File: config.mk
export PLATFORM = asap7
export DESIGN_NAME = uart_rx
export DESIGN_NICKNAME = d
export VERILOG_FILES = /design/src/rtl/uart_pkg.sv /design/src/rtl/uart_rx_sampler.sv /design/src/rtl/uart_rx.sv
export SDC_FILE = /design/constraint.sdc
export NUM_CORES = 1
export LEC_CHECK = 0
export BUFFER_PORTS_ARGS = -buffer_cell BUFx2_ASAP7_75t_R
export CAP_MARGIN = 20
export CORE_UTILIZATION = 54
export CORNER = TC
export DETAILED_ROUTE_END_ITERATION = 8
export HOLD_SLACK_MARGIN = 6.0
export MAX_ROUTING_LAYER = M5
export PLACE_DENSITY_LB_ADDON = 0.2
export SLEW_MARGIN = 20
export SYNTH_ARGS = -nofsm -noshare
export SYNTH_HDL_FRONTEND = slang
export SYNTH_HIERARCHICAL = 1
export SYNTH_MINIMUM_KEEP_SIZE = 0
export SYNTH_SLANG_ARGS = --single-unit
File: constraint.sdc
# times in ps, capacitances in fF
create_clock -name clk -period 320 [get_ports clk]
set_input_delay 32 -clock clk [delete_from_list [all_inputs] [get_ports clk]]
set_output_delay 32 -clock clk [all_outputs]
set_load 5 [all_outputs]
File: src/rtl/uart_pkg.sv
// uart_pkg: shared frame constants, FSM encoding and parity rule for the UART blocks.
package uart_pkg;
    localparam int DATA_W = 8;

    typedef enum logic [2:0] {IDLE, START, DATA, PARITY, STOP} state_t;

    function automatic logic par_calc(input logic [DATA_W-1:0] data, input logic typ);
        return typ ? ^data : ~^data;
    endfunction
endpackage

File: src/rtl/uart_rx_sampler.sv
// uart_rx_sampler: per-bit edge counter with three mid-bit samples and majority vote.
module uart_rx_sampler #(
    parameter int PRESCALE = 8
) (
    input  logic clk,
    input  logic reset,
    input  logic rx,
    input  logic start,
    input  logic run,
    output logic bit_val,
    output logic bit_end,
    output logic mid_done
);
    localparam int W = $clog2(PRESCALE);
    localparam logic [W-1:0] M = W'(PRESCALE / 2);
    localparam logic [W-1:0] LAST = W'(PRESCALE - 1);

    logic [W-1:0] edge_cnt;
    logic [2:0]   smp;
    logic         third;

    assign bit_end  = edge_cnt == LAST;
    assign mid_done = edge_cnt == M + 1'b1;
    // The stop bit is judged on its last sample tick, so the live line stands in for the third sample.
    assign third    = mid_done ? rx : smp[2];
    assign bit_val  = (smp[0] & smp[1]) | (smp[0] & third) | (smp[1] & third);

    always_ff @(posedge clk or posedge reset) begin
        if (reset) begin
            edge_cnt <= '0;
            smp      <= '0;
        end else begin
            edge_cnt <= start ? W'(1) : (run && !bit_end) ? edge_cnt + 1'b1 : '0;
            if (edge_cnt == M - 1'b1) smp[0] <= rx;
            if (edge_cnt == M) smp[1] <= rx;
            if (mid_done) smp[2] <= rx;
        end
    end
endmodule

File: src/rtl/uart_rx.sv
// uart_rx: oversampling UART receiver; frame FSM, LSB-first shifter and parity/stop error strobes.
module uart_rx
    import uart_pkg::*;
#(
    parameter int PRESCALE = 8
) (
    input  logic              clk,
    input  logic              reset,
    input  logic              RX_IN,
    input  logic              PAR_EN,
    input  logic              PAR_TYP,
    output logic [DATA_W-1:0] P_DATA,
    output logic              DATA_VALID,
    output logic              PAR_ERR,
    output logic              STP_ERR,
    output logic              Busy
);
    localparam int BW = $clog2(DATA_W);
    localparam logic [BW-1:0] LAST_BIT = BW'(DATA_W - 1);

    state_t            state;
    logic [BW-1:0]     bit_cnt;
    logic [DATA_W-1:0] shift;
    logic              armed, par_bad, en_l, typ_l;
    logic              bit_val, bit_end, mid_done, start, run;

    // armed blocks start detection until the line has been seen idle high.
    assign start = state == IDLE && !RX_IN && armed;
    assign run   = state != IDLE && !(state == STOP && mid_done);

    uart_rx_sampler #(.PRESCALE(PRESCALE)) u_sampler (
        .clk      (clk),
        .reset    (reset),
        .rx       (RX_IN),
        .start    (start),
        .run      (run),
        .bit_val  (bit_val),
        .bit_end  (bit_end),
        .mid_done (mid_done)
    );

    always_ff @(posedge clk or posedge reset) begin
        if (reset) begin
            state      <= IDLE;
            bit_cnt    <= '0;
            shift      <= '0;
            armed      <= 1'b0;
            par_bad    <= 1'b0;
            en_l       <= 1'b0;
            typ_l      <= 1'b0;
            P_DATA     <= '0;
            DATA_VALID <= 1'b0;
            PAR_ERR    <= 1'b0;
            STP_ERR    <= 1'b0;
            Busy       <= 1'b0;
        end else begin
            DATA_VALID <= 1'b0;
            PAR_ERR    <= 1'b0;
            STP_ERR    <= 1'b0;
            case (state)
                IDLE: begin
                    if (RX_IN) armed <= 1'b1;
                    if (start) begin
                        state   <= START;
                        en_l    <= PAR_EN;
                        typ_l   <= PAR_TYP;
                        par_bad <= 1'b0;
                        Busy    <= 1'b1;
                    end
                end
                START: if (bit_end) begin
                    state   <= bit_val ? IDLE : DATA;
                    Busy    <= !bit_val;
                    bit_cnt <= '0;
                end
                DATA: if (bit_end) begin
                    shift[bit_cnt] <= bit_val;
                    bit_cnt        <= bit_cnt + 1'b1;
                    if (bit_cnt == LAST_BIT) state <= en_l ? PARITY : STOP;
                end
                PARITY: if (bit_end) begin
                    par_bad <= bit_val != par_calc(shift, typ_l);
                    state   <= STOP;
                end
                STOP: if (mid_done) begin
                    state      <= IDLE;
                    armed      <= 1'b1;
                    Busy       <= 1'b0;
                    DATA_VALID <= bit_val && !par_bad;
                    PAR_ERR    <= par_bad;
                    STP_ERR    <= !bit_val;
                    if (bit_val && !par_bad) P_DATA <= shift;
                end
                default: state <= IDLE;
            endcase
        end
    end
endmodule
# ---- Word-level counts from Yosys, hierarchy flattened
# Cells that the tools add are included.
dict set report word_totals {
  ff_bits 36
  latchBits 0
  ram_bits 0
  romBits 0
  inputBits 5
  output_inout_bits 12
  elab_cells 105
  mem_count 0
}
dict set report op_classes {
  n_addsub 2
  multipliers 0
  div 0
  magnitude_cmp 2
  n_eq_ne 17
  shift 0
  mux 35
  n_bitwise 5
  reduce_logical 28
}
# operator count
set ops {}
lappend ops {{$mux W3} 11}
lappend ops {{$mux W1} 16}
lappend ops {{$eq A3 B3 Y1 const B} 5}
lappend ops {{$pmux W3 S5} 1}
lappend ops {{$reduce_and A3 Y1} 4}
lappend ops {{$eq A3 B2 Y1 const B} 3}
lappend ops {{$bwmux W8} 1}
lappend ops {{$ne A2 B1 Y1 const B} 4}
lappend ops {{$reduce_xnor A8 Y1} 1}
lappend ops {{$reduce_xor A8 Y1} 1}
lappend ops {{$logic_and A1 B1 Y1} 7}
lappend ops {{$add A3 B1 Y3 const B} 2}
lappend ops {{$ne A2 B2 Y1 const B} 3}
lappend ops {{$pmux W3 S2} 1}
lappend ops {{$reduce_and A6 Y1} 1}
lappend ops {{$reduce_bool A2 Y1} 3}
lappend ops {{$reduce_bool A3 Y1} 2}
lappend ops {{$logic_not A1 Y1} 5}
lappend ops {{$lt A3 B4 Y1 const B} 1}
lappend ops {{$pmux W1 S2} 2}
lappend ops {{$reduce_and A2 Y1} 2}
lappend ops {{$reduce_and A4 Y1} 1}
lappend ops {{$and A1 B1 Y1} 3}
lappend ops {{$demux W1 S3} 1}
lappend ops {{7 further kinds} 8}

# ---- Depth between registers and ports, before layout
# Gate-level depths: netlist of the first run.
dict set report depth {
  word_depth 8
  ltp_mapped 9
  depth_no_buf 8
}

# ---- Hierarchy
# The synthesis of the first run kept the hierarchy.
# mod instances cells_each area_each_um2 seq_area_each_um2
set modules_own_cells {}
lappend modules_own_cells {uart_rx 1 177 24.946 11.372}
lappend modules_own_cells {uart_rx_sampler 1 32 4.476 2.274}

# ---- Least setup slack after synthesis of the first run
# No wires, ideal clock.
dict set report synth_path {
  path_kind {reg2reg}
  from {register u_sampler.edge_cnt[0]}
  to {register par_bad}
  setup_ps 22.0
  arrival_ps 293.5
  t_required_ps 298.0
  setup_slack_ps 4.5
  path_stages_with_launch 9
  path_buffers 0
  synth_period_minus_slack_ps 315.5
  path_cell_list {DFFASRHQNx1 INVx3 AND3x4 OA21x2 MAJx2 XNOR2x2 XNOR2x2 XNOR2x1 AO32x1}
}
dict set report synth_between {
  elab_chain_cells 8
  word_cells_on_any_way 12
  cone_classes {4 x eq/ne; 3 x mux; 4 x bitwise; 1 x reduce/logical}
}
# item line
set synth_rtl {}
lappend synth_rtl {{from (decl)} uart_rx_sampler.sv:18} ;# logic [W-1:0] edge_cnt;
lappend synth_rtl {{from (signal assigned)} uart_rx_sampler.sv:33} ;# edge_cnt <= start ? W'(1) : (run && !bit_end) ? edge_cnt + 1'b1 : '0;
lappend synth_rtl {{$eq A3 B3 Y1 (*)} uart_rx_sampler.sv:23} ;# assign mid_done = edge_cnt == M + 1'b1;
lappend synth_rtl {{via mid_done} uart_rx.sv:25} ;# logic bit_val, bit_end, mid_done, start, run;
lappend synth_rtl {{$mux W1 (*)} --}
lappend synth_rtl {{via u_sampler.third} uart_rx_sampler.sv:20} ;# logic third;
lappend synth_rtl {{$and A1 B1 Y1} uart_rx_sampler.sv:26} ;# assign bit_val = (smp[0] & smp[1]) | (smp[0] & third) | (smp[1] & third);
lappend synth_rtl {{$or A1 B1 Y1} uart_rx_sampler.sv:26}
lappend synth_rtl {{$or A1 B1 Y1 (*)} uart_rx_sampler.sv:26}
lappend synth_rtl {{via bit_val} uart_rx.sv:25}
lappend synth_rtl {{$ne A1 B1 Y1 (*)} uart_rx.sv:82} ;# par_bad <= bit_val != par_calc(shift, typ_l);
lappend synth_rtl {{$mux W1 (*)} uart_rx.sv:81} ;# PARITY: if (bit_end) begin
lappend synth_rtl {{$pmux W1 S2 (*)} uart_rx.sv:60} ;# case (state)
lappend synth_rtl {{to (signal assigned)} uart_rx.sv:82}
lappend synth_rtl {{to (decl)} uart_rx.sv:24} ;# logic armed, par_bad, en_l, typ_l;
# The timed path passes the listed nets; every way through them passes the cells marked *. The select of a mux whose other input is x is not followed.
# A chain may end at the register's enable or synchronous reset.

# ---- Worst setup path after layout of the first run
dict set report layout_path {
  from {register u_sampler.edge_cnt[0]}
  to {register shift[0]}
}
dict set report layout_between {
  word_cells_on_any_way 9
  cone_classes {2 x eq/ne; 2 x mux; 4 x bitwise; 1 x reduce/logical}
}
# item line
set layout_lines {}
lappend layout_lines {{$eq A3 B3 Y1} uart_rx_sampler.sv:22} ;# assign bit_end = edge_cnt == LAST;
lappend layout_lines {{via bit_end} uart_rx.sv:25}
lappend layout_lines {{$reduce_and A2 Y1 (no source line)} --}
lappend layout_lines {{to (signal, indexed assignment)} uart_rx.sv:77} ;# shift[bit_cnt] <= bit_val;
lappend layout_lines {{to (decl)} uart_rx.sv:23} ;# logic [DATA_W-1:0] shift;
# The timed path passes the listed nets, and every way through them passes these cells.

==> qor.yml, run 1 <==
global_routing:
  grt_max_degree: 18
  grt_pass1_wl_microns: 816
  grt_pass1_vias: 1771
  grt_use_total_pct: 9.36
  gr-total-overflow: 0
place:
  dpl_cell_area_sq_um: 33.8
  io_buffers: 16
  dp_slack_ps: 1.45
  dp_hpwl_microns: 361
  dp.cells: 316
  routabilityCongestion: 0.549
layout:
  fillers: 319
  synthToLayoutAreaGrowth_pct: 18.8
  fin_area_sq_um: 35.0
  drive_gt1_share_pct: 30.1
  diodes: 0
  final_nets: 280
  fin_cells: 330
sta:
  fin_crit_sh_pct: 98.7
  fin_crit_ps: 316
  fin_ws_ps: 4.21
  setup_viol: 0
  rsz0062_at_grt: "yes"
  fmax_ghz: 3.17
  fin_skew_ps: 6.00
  slew_violations: 0
  hold_ws_ps: 9.70
  finalHoldViolations: 0
  relSlewSlack_pct: 58.8
  max_slew.worst_pin.slew_ps: 132
setup_path:
  startpoint: "u_sampler/edge_cnt[0]$_DFF_PP0_"
  crit_buf_inv: 3
  rr_startpoint: "u_sampler/edge_cnt[0]$_DFF_PP0_"
  path_cells: "BUFx3 > OR3x1 > INVx1 > INVx1 > OR4x2 > NOR2x2 > AND3x1 > OA21x2"
  crit_type: "flop to flop"
  cpPeakStageDelay_ps: 82
  cp_slowest_cell: "DFFASRHQNx1"
  cp_num_cells: 8
  cp-start-kind: "flop"
  worst-r2r-cell-count: 8
  r2r-end: "shift[0]$_DFFE_PP0P_"
  path_common_cell: "INVx1"
  crit_required_ps: 359
  cp.arrival_ps: 355
  rrSetupSlack_ps: 4
  endpoint: "shift[0]$_DFFE_PP0P_"
  cp_top_family: "simple AND/OR/NAND/NOR gates"
  path_max_fanout: 7
  cp-end-kind: "flop"
cts:
  clkLatencyLatePin_ps: 54
  clkSinkCount: 36
  clk_pin_slew_ps: 35
  clockRootBuffer: "BUFx2"
  cts_max_level: 2
  cts_made_buffers: 5
  cts_tree: "built"
  clock_path_buffers: 2
synthesis:
  synthCells: 209
  synth.area.top_cells: "DFFASRHQNx1, OA21x2, NAND2x1"
  async_flop_share_pct: 100
  synth_top_area_share_pct: 46.4
  ys.flop_type: "DFFASRHQNx1"
  synth_seq_cells: 36
  ys_seq_area_share_pct: 46.4
  syn-cell-area_sq_um: 29.4
  yosysWarnings: 33
  synth.avg_cell_area_sq_um: 0.141
  synth_cell_types: 33
  yosys.area.top_type: "DFFASRHQNx1"
  netlist_top_cells_count: "DFFASRHQNx1, INVx1, NAND2x1"
  synth_most_common_cell: "DFFASRHQNx1"
detailed_routing:
  via_per_inst: 5.86
  totalWireLength_microns: 467
  drt_iter0_drc: 39
  drcViolationCount: 0
  vias: 1933
  ant_nets: 0
  firstDrtPassIters: 3
  wl_per_cell_microns: 1.42
power_and_ir_drop:
  power_density_nw_per_um2: 13200
  p_leak_nw: 26.1
  ir_drop_v: 0.00327
floorplan:
  rows: 27
  core_sq_um: 53.5
  die_area_sq_um: 88.0
  fp.dieW_microns: 9.38
  initial_utilization_pct: 55.0
  io_pins: 17
  die_y_microns: 9.38
flow_run:
  cap_violations: 0
run_status:
  status: "finished clean"
hold_path:
  hold_depth: 3
  hp-class: "primary input to flop"
==> worst register-to-register path, delay by kind of cell, from the launching register on <==
kind	cells	stage delay [ps]
buf+inv	3	54
compound gates	1	21
flops	1	82
simple gates	4	145
==> timing repair <==
| action | in CTS | in global routing |
|---|---|---|
| setup buffers | 1 | 1 |
| hold buffers | 4 | 0 |
| pin swaps | 0 | 1 |
| endpoints found under the hold margin | 8 | 0 |
| resized for setup | 0 | 0 |
| endpoints found under the setup margin | 1 | 2 |
==> cell usage in the layout, fill, tap and decap left out, types with 2 or more instances in the layout <==
master | Yosys | layout
INVx3 | 2 | 3
INVx1 | 34 | 34
DFFASRHQNx1 | 36 | 36
OA21x2 | 17 | 17
XNOR2x2 | 4 | 4
AND4x1 | 3 | 3
AND2x2 | 7 | 7
XNOR2x1 | 4 | 4
AND3x1 | 15 | 15
NAND2x1 | 19 | 19
BUFx3 | 2 | 10
XOR2x2 | 2 | 2
BUFx2 | 2 | 25
OAI21x1 | 2 | 2
OR3x1 | 8 | 8
OA211x2 | 3 | 3
OR4x1 | 3 | 3
INVx2 | 2 | 2
AOI21x1 | 10 | 10
OR2x2 | 2 | 2
NAND3x1 | 2 | 2
NOR2x1 | 5 | 5
TIEHIx1 | 2 | 36
AO21x1 | 14 | 14
==> flip-flops by register name, summed over array words and instances (netlist names) <==
name                count
par_bad                 1
state                   3
DATA_VALID              1
Busy                    1
bit_cnt                 3
shift                   8
typ_l                   1
P_DATA                  8
armed                   1
en_l                    1
STP_ERR                 1
u_sampler/edge_cnt      3
PAR_ERR                 1
u_sampler/smp           3
==> worst min path at each step <==
stage	slack, ps	from	to
global placement	45	reset	u_sampler/edge_cnt[0]$_DFF_PP0_
CTS	8	PAR_EN	en_l$_DFFE_PP0P_
floorplan	24	reset	u_sampler/edge_cnt[0]$_DFF_PP0_
global route	6	PAR_EN	en_l$_DFFE_PP0P_
detailed placement	44	reset	u_sampler/edge_cnt[2]$_DFF_PP0_
finish	10	PAR_EN	en_l$_DFFE_PP0P_
==> power by group <==
group          internal [W]  switching, W
registers          0.000132     0.0000283
clock network     0.0000318     0.0000471
logic              0.000111      0.000111
total              0.000274      0.000186
==> stage by stage <==
stage                     util (%)  TNS [ps]  total power (W)
final                         65.3         0         0.000460
after global routing          65.3     -3.57         0.000477
after CTS                     65.1         0         0.000459
after detailed placement      63.1         0         0.000380
after global placement        63.1         0         0.000378
after floorplan                  -         0         0.000347
==> kinds of logic (layout without fill, tap and decap cells) <==
group           after synthesis  count (layout)  share of synthesized area (%)
flops                        36              36                           46.4
buf+inv                      44              77                           8.42
simple gates                 67              67                           21.4
other cells                   2              36                          0.297
compound gates               49              49                           17.4
fa+ha+maj                     1               1                          0.446
xor+xnor                     10              10                           5.65
==> metal layers <==
layer	vias to the layer above	GRT usage [%]	wire, microns
M7	-	-	0
M6	0	-	0
M5	0	2.45	12
M4	12	1.92	35
M3	94	13.3	221
M2	1057	17.6	198
M1	770	-	-
==> final cells by class <==
class,instances,area (sq um),area share [%]
clock buffers,6,0.569,1.63
clock inverters,2,0.160,0.459
inverters,38,1.75,5.00
multi-input cells,127,13.2,37.8
flip-flops and latches,36,13.6,39.0
well taps,54,1.57,4.50
tie cells,36,1.57,4.50
repair buffers,31,2.48,7.09
Power figures use the tool's default switching activity.
==> inputs of run 2 (changes only) <==
Settings changed: HOLD_SLACK_MARGIN 6.0 to 2.0, SETUP_SLACK_MARGIN from default to 10.0.
==> run 2 against run 1 <==
Clock skew shrank 1.2 ps; sequential power is essentially flat; hold slack gained 2.0 ps; sequential share of layout area shrank 0.11 points; cell count grew 0.30%; first-iteration DRC count shrank 41%; core utilization grew 0.19 points; die area is the same; wire length grew 3.0%; flip-flop and latch count is the same; register-to-register slack gained 8 ps; critical path depth is the same.
==> qor.yml, run 2 (same netlist as run 1, synthesis figures left out) <==
run_status:
  status: "finished clean"
layout:
  final_nets: 281  # +0.36%
  final_util_pct: 65.5  # +0.19 points
  drive_gt1_share_pct: 31.0  # +0.97 points
  synthToLayoutAreaGrowth_pct: 19.2
  fillers: 314  # -1.6%
  fin_area_sq_um: 35.1  # +0.29%
  mostFrequentLayoutCells: "DFFASRHQNx1, TIEHIx1, INVx1"
  reg_top3: "P_DATA: 8 flops, shift: 8 flops"
  diodes: 0  # unchanged
power_and_ir_drop:
  p_seq_share_pct: 34.5  # -0.3 points
  power_density_nw_per_um2: 13100  # -0.17%
  ir_drop_v: 0.00264  # -19%
  p_switching_w: 0.000184  # -1.1%
  pwr-share-comb_pct: 48.7  # +0.7 points
  power_w: 0.000461  # +0.12%
  pwr-share-clk_pct: 16.8  # -0.3 points
  switching_share_pct: 39.9  # -0.50 points
  p_int_w: 0.000277  # +0.96%
  p_leak_nw: 26.3  # +0.84%
sta:
  rsz0062_at_grt: "yes"
  slew_violations: 0  # unchanged
  finalSetupTns_ps: 0  # unchanged
  fin_crit_ps: 308  # -7.64 ps
  setup_viol: 0  # unchanged
  finalHoldViolations: 0  # unchanged
  relSlewSlack_pct: 60.8  # +2.0 points
  fmax_ghz: 3.25  # +2.5%
  fin_ws_ps: 11.9  # +7.64 ps
  fin_crit_sh_pct: 96.3  # -2.4 points
  fin_skew_ps: 4.78  # -1.22 ps
  max_slew.worst_pin.slew_ps: 126  # -6.37 ps
cts:
  cts_made_buffers: 5  # unchanged
  cts_max_level: 2  # unchanged
  clock_path_buffers: 2  # unchanged
  cts_tree: "built"
  clockRootBuffer: "BUFx2"
  clk_pin_slew_ps: 32  # -3 ps
  clkSinkCount: 36  # unchanged
  clkLatencyLatePin_ps: 54  # about the same
place:
  dp_hpwl_microns: 364  # +0.89%
  io_buffers: 16  # unchanged
  dpl_cell_area_sq_um: 33.8  # unchanged
  routabilityCongestion: 0.541  # -1.6%
  dp_slack_ps: 6.99  # +5.54 ps
setup_path:
  cpPeakStageDelay_ps: 77  # -5 ps
  worst-r2r-cell-count: 8  # unchanged
  path_max_fanout: 4  # -3
  cp_slowest_cell: "DFFASRHQNx1"
  path_cells: "INVx2 > OR4x1 > OA21x2 > MAJx2 > XNOR2x2 > XNOR2x2 > XNOR2x1 > AO32x1"
  crit_required_ps: 370  # +10 ps
  crit_type: "flop to flop"
  path_common_cell: "XNOR2x2"
  r2r-end: "par_bad$_DFFE_PP0P_"
  cp.arrival_ps: 358  # +3 ps
  cp-end-kind: "flop"
  rr_startpoint: "u_sampler/edge_cnt[1]$_DFF_PP0_"
  cp-start-kind: "flop"
  rrSetupSlack_ps: 12  # +8 ps
global_routing:
  grt_pass1_vias: 1816  # +2.5%
  grt_use_total_pct: 9.56  # +0.20 points
  gr-total-overflow: 0  # unchanged
  grt_pass1_wl_microns: 823  # +0.86%
  grt_max_degree: 18  # unchanged
detailed_routing:
  vias: 1983  # +2.6%
  ant_nets: 0  # unchanged
  via_per_inst: 5.99  # +2.3%
  wl_per_cell_microns: 1.45  # +2.7%
  firstDrtPassIters: 2  # -1
  drt_iter0_drc: 23  # -41%
  totalWireLength_microns: 481  # +3.0%
  drcViolationCount: 0  # unchanged
floorplan:
  rows: 27  # unchanged
  io_pins: 17  # unchanged
  fp.dieW_microns: 9.38  # unchanged
  die_area_sq_um: 88.0  # unchanged
  core_sq_um: 53.5  # unchanged
  initial_utilization_pct: 55.0  # unchanged
  die_y_microns: 9.38  # unchanged
hold_path:
  hold_start: "PAR_EN"
  hp-class: "primary input to flop"
  min_to: "en_l$_DFFE_PP0P_"
  hold_depth: 3  # unchanged
flow_run:
  cap_violations: 0  # unchanged
## run 2: repair_timing
item	CTS	global route
pin swaps	0	1
endpoints found under the setup margin	1	2
hold buffers	3	1
gates resized for setup	0	2
endpoints found under the hold margin	7	1
setup buffers	2	1
## run 2: final cells by class
| type | instances | area (sq um) | area share (%) |
|---|---|---|---|
| Tie cell | 36 | 1.57 | 4.49 |
| Clock inverter | 1 | 0.0729 | 0.208 |
| Timing Repair Buffer | 32 | 2.57 | 7.32 |
| Multi-Input combinational cell | 127 | 13.2 | 37.7 |
| Sequential cell | 36 | 13.6 | 38.9 |
| Inverter | 38 | 1.78 | 5.07 |
| Clock buffer | 7 | 0.642 | 1.83 |
| Tap cell | 54 | 1.57 | 4.49 |
## run 2: routing by layer
layer / up-vias / track usage (%) / routed length [microns]
M1: 771 / - / -
M2: 1085 / 16.6 / 184
M3: 112 / 14.5 / 240
M4: 15 / 2.63 / 45
M5: 0 / 2.16 / 11
M6: 0 / - / 0
M7: - / - / 0
## run 2: how the worst max path moves through the flow
stage / from / endpoint
final: u_sampler/edge_cnt[1]$_DFF_PP0_ / par_bad$_DFFE_PP0P_
after global routing: u_sampler/edge_cnt[1]$_DFF_PP0_ / par_bad$_DFFE_PP0P_
after CTS: u_sampler/edge_cnt[1]$_DFF_PP0_ / Busy$_DFFE_PP0P_
after detailed placement: u_sampler/edge_cnt[0]$_DFF_PP0_ / par_bad$_DFFE_PP0P_
after global placement: u_sampler/edge_cnt[0]$_DFF_PP0_ / par_bad$_DFFE_PP0P_
after floorplan: u_sampler/edge_cnt[0]$_DFF_PP0_ / par_bad$_DFFE_PP0P_
## run 2: power by group through the flow
| stage | registers, W | logic [W] | clock network [W] |
|---|---|---|---|
| after CTS | 0.000159 | 0.000222 | 0.0000783 |
| after global routing | 0.000161 | 0.000236 | 0.0000821 |
| after detailed placement | 0.000164 | 0.000215 | 0 |
| after floorplan | 0.000155 | 0.000192 | 0 |
| final | 0.000159 | 0.000224 | 0.0000776 |
| after global placement | 0.000164 | 0.000214 | 0 |
## run 2: per-stage QoR
step | instances | hold WS (ps)
after detailed placement | 316 | 44.3
after global placement | 316 | 44.3
after global routing | 331 | 9.03
final | 331 | 11.7
after floorplan | 243 | 23.5
after CTS | 329 | 3.35
## run 2: worst max-delay path: cells and delay by family (launching register included)
family,cells,cell delay (ps)
simple gates,1,40
fa+ha+maj,1,33
compound gates,2,52
flops,1,77
buf+inv,1,15
xor+xnor,3,87
==> inputs of run 3 (changes only) <==
==> constraint.sdc (replaced) <==
# times in ps, capacitances in fF
create_clock -name clk -period 320 [get_ports clk]
set_input_delay 64 -clock clk [delete_from_list [all_inputs] [get_ports clk]]
set_output_delay 64 -clock clk [all_outputs]
set_load 5 [all_outputs]
==> run 3 against run 2 <==
Global-route usage down 0.54 points; setup slack worse by 0.77 ps; cell area is 0.29% lower; count of clock-buffer cells in the layout increased by 1; first-iteration DRC count is 110% higher; sequential power about the same; non-clock buffer count down 2; via count grew 0.20%; critical path depth unchanged; flip-flop and latch count unchanged.
==> qor.yml, run 3 (same netlist as run 1, synthesis figures left out) <==
layout:
  final_util_pct: 65.3  # -0.19 points
  reg_top3: "P_DATA: 8 flops, shift: 8 flops"
  mostFrequentLayoutCells: "DFFASRHQNx1, TIEHIx1, INVx1"
  drive_gt1_share_pct: 30.2  # -0.87 points
  fin_cells: 329  # -0.60%
  synthToLayoutAreaGrowth_pct: 18.8
  final_nets: 279  # -0.71%
  fillers: 295  # -6.1%
  diodes: 0  # unchanged
global_routing:
  grt_pass1_vias: 1790  # -1.4%
  grt_max_degree: 31  # +13
  grt_pass1_wl_microns: 784  # -4.7%
  grt_use_total_pct: 9.03  # -0.54 points
  gr-total-overflow: 0  # unchanged
run_status:
  status: "finished clean"
setup_path:
  cp.arrival_ps: 345  # -12 ps
  cp-start-kind: "flop"
  cp-end-kind: "flop"
  path_max_fanout: 5  # +1
  crit_type: "flop to flop"
  crit_required_ps: 357  # -13 ps
floorplan:
  core_sq_um: 53.5  # unchanged
  io_pins: 17  # unchanged
  die_y_microns: 9.38  # unchanged
  rows: 27  # unchanged
  die_area_sq_um: 88.0  # unchanged
  initial_utilization_pct: 55.0  # unchanged
  fp.dieW_microns: 9.38  # unchanged
cts:
  clock_path_buffers: 2  # unchanged
  cts_max_level: 2  # unchanged
  clk_pin_slew_ps: 30  # -2 ps
  cts_made_buffers: 5  # unchanged
  clkLatencyLatePin_ps: 51  # -2 ps
  clkSinkCount: 36  # unchanged
  clockRootBuffer: "BUFx2"
  cts_tree: "built"
  hold_buffers: 0  # -3
detailed_routing:
  firstDrtPassIters: 2  # unchanged
  drt_iter0_drc: 48  # +110%
  vias: 1987  # +0.20%
  drcViolationCount: 0  # unchanged
  wl_per_cell_microns: 1.40  # -3.6%
  via_per_inst: 6.04  # +0.81%
  ant_nets: 0  # unchanged
  totalWireLength_microns: 461  # -4.2%
flow_run:
  cap_violations: 0  # unchanged
sta:
  hold_ws_ps: 15.7  # +4.02 ps
  max_slew.worst_pin.slew_ps: 109  # -16.1 ps
  fmax_ghz: 3.24  # -0.25%
  fin_crit_ps: 309  # +0.767 ps
  fin_crit_sh_pct: 96.5  # +0.24 points
  setup_viol: 0  # unchanged
  relSlewSlack_pct: 65.8  # +5.0 points
  slew_violations: 0  # unchanged
  fin_skew_ps: 4.68  # -0.0982 ps
  finalSetupTns_ps: 0  # unchanged
  finalHoldViolations: 0  # unchanged
  rsz0062_at_grt: "yes"
hold_path:
  hp-class: "primary input to asynchronous set/reset pin"
place:
  routabilityCongestion: 0.547  # +1.2%
  dp.cells: 315  # -0.32%
  io_buffers: 16  # unchanged
  dp_hpwl_microns: 344  # -5.6%
power_and_ir_drop:
  p_leak_nw: 26.4  # +0.27%
  power_density_nw_per_um2: 13200  # about the same
  ir_drop_v: 0.00312  # +18%
  power_w: 0.000460  # -0.21%
run 3: power by group:
part	switching [W]	internal [W]	total, W
sequential	0.0000266	0.000132	0.000159
combinational	0.000114	0.000114	0.000227
clock	0.0000412	0.0000324	0.0000736
total	0.000181	0.000279	0.000460
run 3: worst max-delay path: stages, from the launching register on:
cell and delay (ps):
DFFASRHQNx1 83, INVx3 16, AND3x4 30, OA21x2 24, MAJx2 29, XNOR2x2 37
XNOR2x2 30, XNOR2x1 21, AO32x1 24
run 3: worst paths after layout:
path / start / cells past startpoint / slack, ps / endpoint
worst max-delay path: u_sampler/edge_cnt[0]$_DFF_PP0_ / 8 / 11 / par_bad$_DFFE_PP0P_
min in group clk: PAR_TYP / 2 / 31 / typ_l$_DFFE_PP0P_
max in group asynchronous: reset / 3 / 242 / par_bad$_DFFE_PP0P_
worst max register to register: u_sampler/edge_cnt[0]$_DFF_PP0_ / 8 / 11 / par_bad$_DFFE_PP0P_
worst min register to register: shift[3]$_DFFE_PP0P_ / 1 / 66 / shift[3]$_DFFE_PP0P_
worst min-delay path: reset / 2 / 16 / u_sampler/edge_cnt[0]$_DFF_PP0_
run 3: what timing repair did:
item	in CTS	in global routing
setup buffers	3	3
resized for setup	0	1
endpoints found under the setup margin	2	3
run 3: through the flow:
| stage | area [sq um] | worst slack [ps] |
|---|---|---|
| finish | 35.0 | 11.1 |
| global route | 35.0 | 5.60 |
| CTS | 34.6 | 10.2 |
| detailed placement | 33.7 | 6.97 |
| global placement | 33.7 | 12.2 |
| floorplan | 30.9 | 8.62 |
run 3: layout make-up:
class                           instances  area (sq um)  area share, %
Sequential cell                        36          13.6           39.0
Multi-Input combinational cell        127          13.2           37.8
Timing Repair Buffer                   30          2.51           7.17
Inverter                               38          1.76           5.05
Tap cell                               54          1.57           4.50
Tie cell                               36          1.57           4.50
Clock buffer                            8         0.685           1.96
run 3: layer usage:
layer	GRT usage (%)	up-vias	routed length (microns)
M1	-	766	-
M2	16.8	1119	196
M3	12.9	91	221
M4	2.20	11	32
M5	2.06	0	11
M6	-	0	0
M7	-	-	0
